### src/rtl/uart_rx_ctrl.sv
`default_nettype none
// uart_rx_ctrl: 16x baud tick generator, show-ahead receive FIFO and status for the UART receiver.
// Optional character timeout is built when UART_RX_TIMEOUT_EN is defined.  Rev 1.0
module uart_rx_ctrl #(
  parameter int          DEPTH         = 16,
  parameter logic [15:0] DEFAULT_DIV   = 16'd27,
  parameter int          TIMEOUT_TICKS = 640
) (
  input  logic                     clk,
  input  logic                     rst,
  input  logic [15:0]              div_value,
  input  logic                     div_load,
  output logic                     baud_tick_16x,
  input  logic [7:0]               rx_data_in,
  input  logic                     rx_ready_in,
  input  logic                     rx_error_in,
  output logic [7:0]               m_data,
  output logic                     m_valid,
  input  logic                     m_ready,
  output logic [$clog2(DEPTH):0]   fifo_count,
  output logic                     overflow,
  output logic [7:0]               err_count,
  input  logic                     clear_status,
  output logic                     rx_timeout
);

  localparam int AW = $clog2(DEPTH);
  localparam int CW = AW + 1;

  logic [15:0] divisor;
  logic [15:0] tick_cnt;
  logic [15:0] load_val;
  logic [15:0] reload_val;

  // Divisors of 0 and 1 both collapse to a reload of 0, i.e. a tick every cycle.
  assign load_val   = (div_value <= 16'd1) ? 16'd0 : div_value - 16'd1;
  assign reload_val = (divisor   <= 16'd1) ? 16'd0 : divisor   - 16'd1;

  always_ff @(posedge clk or posedge rst) begin
    if (rst) begin
      divisor       <= DEFAULT_DIV;
      tick_cnt      <= 16'd0;
      baud_tick_16x <= 1'b0;
    end else begin
      baud_tick_16x <= (tick_cnt == 16'd0) && !div_load;
      if (div_load) begin
        divisor  <= div_value;
        tick_cnt <= load_val;
      end else if (tick_cnt == 16'd0) begin
        tick_cnt <= reload_val;
      end else begin
        tick_cnt <= tick_cnt - 16'd1;
      end
    end
  end

  logic rdy_q;
  logic err_q;
  logic push_ev;
  logic err_ev;

  always_ff @(posedge clk or posedge rst) begin
    if (rst) begin
      rdy_q <= 1'b0;
      err_q <= 1'b0;
    end else begin
      rdy_q <= rx_ready_in;
      err_q <= rx_error_in;
    end
  end

  // A byte flagged by the receiver in its ready cycle is discarded.
  assign push_ev = rx_ready_in & ~rdy_q & ~rx_error_in;
  assign err_ev  = rx_error_in & ~err_q;

  logic [7:0]    mem [DEPTH];
  logic [AW-1:0] wr_ptr;
  logic [AW-1:0] rd_ptr;
  logic          empty;
  logic          full;
  logic          pop;
  logic          push_acc;
  logic          drop;

  assign empty    = (fifo_count == CW'(0));
  assign full     = (fifo_count == CW'(DEPTH));
  assign m_valid  = ~empty;
  assign pop      = m_valid & m_ready;
  assign push_acc = push_ev & (~full | pop);
  assign drop     = push_ev & full & ~pop;
  assign m_data   = empty ? 8'h00 : mem[rd_ptr];

  always_ff @(posedge clk) begin
    if (push_acc) begin
      mem[wr_ptr] <= rx_data_in;
    end
  end

  always_ff @(posedge clk or posedge rst) begin
    if (rst) begin
      wr_ptr     <= '0;
      rd_ptr     <= '0;
      fifo_count <= '0;
    end else begin
      if (push_acc) wr_ptr <= wr_ptr + AW'(1);
      if (pop)      rd_ptr <= rd_ptr + AW'(1);
      case ({push_acc, pop})
        2'b10:   fifo_count <= fifo_count + CW'(1);
        2'b01:   fifo_count <= fifo_count - CW'(1);
        default: fifo_count <= fifo_count;
      endcase
    end
  end

  // New events take priority over a coincident clear.
  always_ff @(posedge clk or posedge rst) begin
    if (rst) begin
      overflow  <= 1'b0;
      err_count <= 8'd0;
    end else begin
      if (drop)              overflow <= 1'b1;
      else if (clear_status) overflow <= 1'b0;

      if (err_ev) begin
        if (clear_status)             err_count <= 8'd1;
        else if (err_count != 8'hFF)  err_count <= err_count + 8'd1;
      end else if (clear_status) begin
        err_count <= 8'd0;
      end
    end
  end

`ifdef UART_RX_TIMEOUT_EN
  localparam int IW = $clog2(TIMEOUT_TICKS + 1);

  logic [IW-1:0] idle_cnt;
  logic [IW-1:0] idle_nxt;

  always_comb begin
    idle_nxt = idle_cnt;
    if (push_ev || pop || empty) begin
      idle_nxt = '0;
    end else if (baud_tick_16x && (idle_cnt != IW'(TIMEOUT_TICKS))) begin
      idle_nxt = idle_cnt + IW'(1);
    end
  end

  always_ff @(posedge clk or posedge rst) begin
    if (rst) begin
      idle_cnt   <= '0;
      rx_timeout <= 1'b0;
    end else begin
      idle_cnt   <= idle_nxt;
      rx_timeout <= (idle_nxt == IW'(TIMEOUT_TICKS));
    end
  end
`else
  assign rx_timeout = 1'b0;
`endif

endmodule
`default_nettype wire

### config.mk
export PLATFORM = ihp-sg13g2
export DESIGN_NAME = uart_rx_ctrl
export DESIGN_NICKNAME = d
export VERILOG_FILES = /design/src/rtl/uart_rx_ctrl.sv
export SDC_FILE = /design/constraint.sdc
export NUM_CORES = 1
export LEC_CHECK = 0
export BUFFER_PORTS_ARGS = -buffer_cell sg13g2_buf_2
export CAP_MARGIN = 10
export CORE_UTILIZATION = 50
export CTS_BUF_LIST = sg13g2_buf_2
export DETAILED_ROUTE_END_ITERATION = 8
export PLACE_DENSITY = 0.7
export SLEW_MARGIN = 10
export SYNTH_ARGS = -nofsm -noshare
export SYNTH_HDL_FRONTEND = slang
export SYNTH_SLANG_ARGS = --single-unit
### constraint.sdc
create_clock -name clk -period 3.4 [get_ports clk]
set_clock_uncertainty 0.1 [all_clocks]
set_input_delay 0.51 -clock clk [delete_from_list [all_inputs] [get_ports clk]]
set_output_delay 0.51 -clock clk [all_outputs]
set_load 0.1 [all_outputs]
### Word level (Yosys, flattened, before mapping)

Memory sizes are Yosys's and may differ from the RTL's.
Index checks and enable logic that the tools add are counted.

* add/sub/neg operators: 8
* magnitude comparators: 2
* equal/unequal tests: 4
* muxes and demuxes: 14
* bitwise logic cells: 14
* reduce and logical (&&, ||, !) cells: 9

Operators by type and width (number)
* 2-to-1 mux 16 bit: 4
* subtractor 16 x 1 -> 16 bit, second input constant: 3
* 2-to-1 mux 8 bit: 5
* less-or-equal comparator 16 x 1 -> 1 bit, second input constant: 2
* zero test 16 bit: 1
* case mux 5 bit (2 select lines): 1
* adder 4 x 1 -> 4 bit, second input constant: 2
* adder 8 x 1 -> 8 bit, second input constant: 1
* != test 8 bit, second input constant: 1
* nonzero test 2 bit: 4
* AND 1 bit: 7
* NOT 1 bit: 6
* adder 5 x 1 -> 5 bit, second input constant: 1
* == test 5 bit, second input constant: 1
* zero test 5 bit: 1
* subtractor 5 x 1 -> 5 bit, second input constant: 1
* 2-to-1 mux 1 bit: 4
* == test 2 x 1 -> 1 bit, second input constant: 1
* == test 2 bit, second input constant: 1
* AND reduction 2 bit: 1
* logical AND 1 bit: 1
* zero test 1 bit: 1
* bitwise OR 1 bit: 1

* register bits after elaboration: 57
* bits in writable memories: 128
* logic and storage cells: 62
* memories kept: 1

Memory list
* mem: words 16, bits a word 8, read ports 1, clocked after memory_dff 0, wr ports 1, line 76 `logic [7:0] mem [DEPTH];`

### Longest topological paths before layout

Gate-level depths: netlist of the first run.

* depth in word-level cells: 7
* gate-level depth with buffers: 10
* depth with buffers taken out: 6

### Worst setup path after synthesis of the first run

Ideal clock, no wire load.

* path kind: flip-flop to output port
* start: reg fifo_count[0]
* end: out m_data[0]
* data arrival time: 1.686 ns
* required time: 2.790 ns
* setup slack: 1.104 ns
* stages on the path, launching flop included: 6
* cells stage by stage: dfrbpq_1 buf_4 nor4_2 nand2b_1 buf_1 and2_1

* word-level cells in the longest chain between the ends: 2

RTL lines
* start, declared: line 20 `output logic [$clog2(DEPTH):0] fifo_count,`
* start signal, assigned: line 108 `2'b10: fifo_count <= fifo_count + CW'(1);`
* start signal, assigned: line 109 `2'b01: fifo_count <= fifo_count - CW'(1);`
* start signal, assigned: line 110 `default: fifo_count <= fifo_count;`
* zero test 5 bit: line 85 `assign empty = (fifo_count == CW'(0));`
* 2-to-1 mux 8 bit: line 91 `assign m_data = empty ? 8'h00 : mem[rd_ptr];`
* end, declared: line 17 `output logic [7:0] m_data,`

Every way passes these cells.

### Worst setup path in the final report of the first run

* start: reg rd_ptr[0]
* end: out m_data[1]

* word-level cells in the longest chain between the ends: 2

RTL lines
* start, declared: line 78 `logic [AW-1:0] rd_ptr;`
* start signal, assigned: line 106 `if (pop) rd_ptr <= rd_ptr + AW'(1);`
* memory read (16 x 8 bit)
* 2-to-1 mux 8 bit: line 91

Every way passes these cells.

==> reports/results.ini, run 1 <==
[global_route]
grt_pass1_wl_microns = 43300
grt_pass1_vias = 6250
grt_overflow = 0
grt_max_degree = 17
grt_usage_pct = 7.90
antenna_found_initial = 0

[timing]
tightest_slew_ps = 701
max_slew_margin_pct = 72.0
worst_slack_ps = 680
hold_ws_ps = 127
rsz0062_at_grt = false
fmax_ghz = 0.368
setup_violations = 0
fin_setup_tns_ps = 0
final_max_slew_viol_count = 0
final-hold-violation-count = 0
fin_crit_sh_pct = 80.0
period_needed_ps = 2720
drv_fanout = 1

[clock_tree]
cts_buffer_depth = 3
htree_levels = 5
numCtsBuffers = 49
clk_latency_ps = 470
clkTransAtPathRegs_ps = 70
cts.sinks = 185
cts-root-buf = buf_2
cts_tree = done
cts_resized = 0

[placed_design]
dp.cells = 913
placed_area_sq_um = 18000
routabilityCongestion = 0.457
dp_hpwl_microns = 19900
pre_cts_slack_ps = 1090
port_buffers = 54

[yosys]
yosysUniqueCellTypes = 37
ys_ff_latch = 185
yosysSeqAreaShare_pct = 53.5
syn_inst = 754
syn-cell-area_sq_um = 16900
synth_top_area_share_pct = 53.5
syn_avg_cell_area_sq_um = 22.5
yosys.area.top_type = dfrbpq_1
yosys_warnings = 1
synth_area_leaders = dfrbpq_1 (54%), mux2_1 (15%), mux4_1 (9.0%)

[finish]
n_antenna_cell = 0
drive_above_1_share_pct = 11.9
post-route-util_pct = 55.8
seqCellArea_sq_um = 9060
fillers = 1763
syn2layout_area_growth_pct = 9.54
postLayoutCellArea_sq_um = 18600
finalNonFillerCells = 971
multi_input_area_sq_um = 7060
num-nets-final = 997

[setup_path]
rr_endpoint = mem[7][3]$_DFFE_PP_
worstPathArrival_ps = 2110
critPathRequiredTime_ps = 2790
crit_end = m_data[1]
endpoint_kind = output port
reg2regPathDepth = 5
worstSetupStartpoint = rd_ptr[0]$_DFFE_PP0P_
reg2reg_slack_ps = 1490
cp-start-kind = register
crit_type = reg -> out
rr_startpoint = fifo_count[1]$_DFFE_PP0P_
worstPathMaxFanout = 7

[floorplan]
fp.dieH_microns = 219
die_w_microns = 219
dieArea_sq_um = 48000
initial_core_util_pct = 50.9
num_rows = 48
nWellTaps = 0
ios = 56
core_area_sq_um = 33300

[job]
cap_violations = 0

[detailed_routing]
vias = 5817
viasPerCell = 5.99
drt_iter0_markers = 233
drtAntennaViolNets = 0
drt_wl_total_microns = 27800
post-route-drc-count = 0
routedWlPerCell_microns = 28.6
dr.pass1.iters = 4

[power]
p_per_area_nw_per_um2 = 355
finalPower_mw = 6.58
peakVddDrop_uv = 4360
p_leak_nw = 1000

[min_path]
hold_depth = 2
hp-class = in -> reg

[run_status]
status = complete, but fails checks
violations = max-fanout violations

-- worst min path at each step --
stage	startpoint	to	slack, ps
after floorplan	divisor[3]$_DFFE_PP1P_	divisor[3]$_DFFE_PP1P_	180
after global placement	overflow$_DFFE_PP0P_	overflow$_DFFE_PP0P_	190
after detailed placement	overflow$_DFFE_PP0P_	overflow$_DFFE_PP0P_	180
after CTS	rx_ready_in	rdy_q$_DFF_PP0_	30
after global routing	div_value[4]	divisor[4]$_DFFE_PP1P_	70
final	div_value[4]	divisor[4]$_DFFE_PP1P_	130
-- logic make-up after synthesis --
| group | synth area share (%) |
|---|---|
| AO/OA/AOI/OAI | 3.41 |
| XOR/XNOR | 3.60 |
| buffers and inverters | 4.70 |
| flip-flops | 53.5 |
| multiplexers | 24.2 |
| other | 0.0857 |
| AND/OR/NAND/NOR | 10.5 |
-- flip-flops by register name, indices dropped and copies added, names as in the netlist --
register / count
baud_tick_16x: 1
rd_ptr: 4
tick_cnt: 16
rdy_q: 1
mem: 128
divisor: 16
overflow: 1
err_count: 8
err_q: 1
wr_ptr: 4
fifo_count: 5
-- area by class of cell --
| cell class | count | area share (%) |
|---|---|---|
| Clock inverter | 7 | 0.205 |
| Timing Repair Buffer | 110 | 4.94 |
| Inverter | 17 | 0.499 |
| Tie cell | 129 | 5.05 |
| Clock buffer | 49 | 2.40 |
| Sequential cell | 185 | 48.8 |
| Multi-Input combinational cell | 474 | 38.1 |
-- report_power, final --
group / switching (mW) / internal, mW
combinational: 0.835 / 0.980
clock: 0.507 / 0.292
sequential: 0.269 / 3.70
-- cell usage after synthesis, drive strengths merged --
cell type / number
nor2: 42
tielo: 1
o21ai: 39
nand3: 25
and3: 4
nor4: 14
or2: 3
nor3: 20
a21oi: 14
xor2: 15
and2: 13
or3: 1
and4: 1
nand2b: 17
a22oi: 3
mux4: 40
or4: 4
mux2: 142
a21o: 5
buf: 76
inv: 17
nand2: 20
tiehi: 1
xnor2: 27
nand4: 7
nand3b: 5
nor2b: 13
dfrbpq: 185
-- cells in the final DEF (no fill, tap or decap), drive strengths merged, types with 24 or more instances in the layout --
cell type and n:
dfrbpq 185, buf 157, mux2 142, tiehi 128, nor2 42, mux4 40, o21ai 39, xnor2 27
nand3 25, inv 24
-- per-layer routing --
layer   track usage, %  wire length (microns)  part of all wire, %  vias up
Metal3            12.6                  12000                   43       50
Metal5               0                      0                    0        -
Metal4               0                    477                  1.7        0
Metal2            19.8                  15300                   55     2632
Metal1               -                      -                    -     3135
-- critical path, cell delays in order, from the launching register on --
cell,delay (ps)
dfrbpq_1,380
buf_1,250
buf_2,230
mux4_1,300
mux4_1,220
and2_1,90
buf_2,190
-- repair_timing --
| action | 4_1_cts | 5_1_grt |
|---|---|---|
| setup buffers | 0 | 0 |
| hold endpoints to repair | 0 | 2 |
| hold buffers | 0 | 2 |
| setup endpoints to repair | 0 | 0 |
Power figures use the tool's default switching activity.
==> run 2: changes to the inputs <==
==> constraint.sdc (replaced) <==
create_clock -name clk -period 2.53 [get_ports clk]
set_clock_uncertainty 0.1 [all_clocks]
set_input_delay 0.3795 -clock clk [delete_from_list [all_inputs] [get_ports clk]]
set_output_delay 0.3795 -clock clk [all_outputs]
set_load 0.1 [all_outputs]
==> run 2 against run 1 <==
Net effect:
- the run still ends with max-fanout violations unresolved
- critical path depth shrank 1
- hold slack lost 60 ps
- cell count grew 3.5%
- setup slack lost 490 ps
- combinational power grew 45%
- flip-flop and latch count is the same
- first-iteration DRC count shrank 0.86%
- global-route usage is essentially flat
- sequential power grew 34%
- core utilization grew 1.7 points
- clock power grew 32%
- critical path type unchanged
==> reports/results.ini, run 2 (synthesis gave the netlist of run 1 again) <==
[run_status]
status = complete, but fails checks
violations = max-fanout violations

[timing]
hold_ws_ps = 67.3
fin_crit_sh_pct = 92.3
rsz0062_at_grt = false
tightest_slew_ps = 545
fin_setup_tns_ps = 0
setup_violations = 0
final-hold-violation-count = 0
max_slew_margin_pct = 78.3
drv_fanout = 1
fmax_ghz = 0.428
final_max_slew_viol_count = 0
period_needed_ps = 2340

[clock_tree]
cts.sinks = 185
clk_latency_ps = 440
cts_buffer_depth = 3
cts-root-buf = buf_2
numCtsBuffers = 49
clkTransAtPathRegs_ps = 80
htree_levels = 5
cts_tree = done

[floorplan]
dieArea_sq_um = 48000
num_rows = 48
nWellTaps = 0
ios = 56
die_w_microns = 219
initial_core_util_pct = 50.9
core_area_sq_um = 33300
fp.dieH_microns = 219

[placed_design]
port_buffers = 54
dp_hpwl_microns = 21000
routabilityCongestion = 0.459

[detailed_routing]
vias = 5897
post-route-drc-count = 0
dr.pass1.iters = 4
drt_wl_total_microns = 28100
routedWlPerCell_microns = 28.0
drtAntennaViolNets = 0
viasPerCell = 5.87
drt_iter0_markers = 231

[setup_path]
critPathRequiredTime_ps = 2050
crit_end = m_data[3]
endpoint_kind = output port
worstPathMaxFanout = 8
reg2regPathDepth = 6
rr_startpoint = tick_cnt[0]$_DFF_PP0_
worstPathArrival_ps = 1860
crit_type = reg -> out
cp-start-kind = register
reg2reg_slack_ps = 600
rr_endpoint = tick_cnt[1]$_DFF_PP0_
worstSetupStartpoint = rd_ptr[0]$_DFFE_PP0P_

[global_route]
grt_max_degree = 17
antenna_found_initial = 0
grt_usage_pct = 7.88
use_metal3_pct = 12.0
grt.busiest_layer = Metal2
grt_overflow = 0
grtUsagemetal2_pct = 20.4
grt_util_metal4_pct = 0
grt_pass1_vias = 6214
grt_pass1_wl_microns = 43500

[finish]
final_cell_mix = dfrbpq_1 (185), mux2_1 (142), tiehi (128), buf_2 (104), buf_1 (61)
drive_above_1_share_pct = 12.1
fillers = 1744
num-nets-final = 1031
largest_register_ffs = 128
final_common_cell = dfrbpq_1
seqCellArea_sq_um = 9060
multi_input_area_sq_um = 7060
n_antenna_cell = 0
largest_register = mem
syn2layout_area_growth_pct = 12.9
reg_top3 = mem x128, divisor x16, tick_cnt x16

[power]
p_leak_nw = 980
peakVddDrop_uv = 3770
p_per_area_nw_per_um2 = 472

[job]
cap_violations = 0

[min_path]
hp-class = in -> reg

## run 2: cell count changes in the layout (fill, tap and decap cells not counted), sizes merged
cell / previous run / this run
buf: 157 / 171
dlygate4sd3: 2 / 22
## run 2: final cells by class
class / count / area share, %
sequential: 185 / 47.4
multi-input combinational: 474 / 36.9
inverter: 17 / 0.484
timing repair buffer: 144 / 7.79
clock buffer: 49 / 2.32
tie: 129 / 4.89
clock inverter: 7 / 0.199
## run 2: worst min-delay path by stage
stage,end,cells after the start,start,slack [ps]
6_report,mem[3][3]$_DFFE_PP_,2,rx_data_in[3],70
5_1_grt,divisor[5]$_DFFE_PP0P_,2,div_value[5],4
4_1_cts,divisor[3]$_DFFE_PP1P_,2,div_value[3],0.9
3_5_place_dp,rd_ptr[3]$_DFFE_PP0P_,1,rd_ptr[3]$_DFFE_PP0P_,170
3_3_place_gp,rd_ptr[3]$_DFFE_PP0P_,1,rd_ptr[3]$_DFFE_PP0P_,170
2_1_floorplan,divisor[3]$_DFFE_PP1P_,2,divisor[3]$_DFFE_PP1P_,180
## run 2: through the flow
| step | power (mW) | util [%] | worst slack, ps | cell area [sq um] | instances |
|---|---|---|---|---|---|
| finish | 9.02 | 57.5 | 194 | 19100 | 1005 |
| global route | 9.37 | 57.5 | 31.2 | 19100 | 1005 |
| CTS | 9.05 | 56.6 | 151 | 18800 | 986 |
| detailed placement | 8.03 | 55.0 | 545 | 18300 | 927 |
| global placement | 8.00 | 55.0 | 561 | 18300 | 927 |
| floorplan | 7.39 | - | 365 | 17900 | 881 |
## run 2: what timing repair did
item,CTS,global route
hold buffers,3,19
setup buffers,0,0
setup endpoints to repair,0,0
gates resized for setup,0,0
hold endpoints to repair,3,21
## run 2: critical path: stages, from the launching register on
cell and delay [ps]:
dfrbpq_1 330, buf_2 280, mux4_1 320, mux4_1 220, and2_1 90, buf_2 190
## run 2: layer usage
metal	part of all wire, %	wire (microns)	up-vias
Metal1	-	-	3212
Metal2	57	16100	2624
Metal3	41	11600	61
Metal4	1.4	381	0
Metal5	0	0	-
## run 2: where the power goes
part           switching [mW]  internal [mW]
registers               0.350           4.97
clock network           0.670          0.392
logic                    1.18           1.46
total                    2.20           6.82
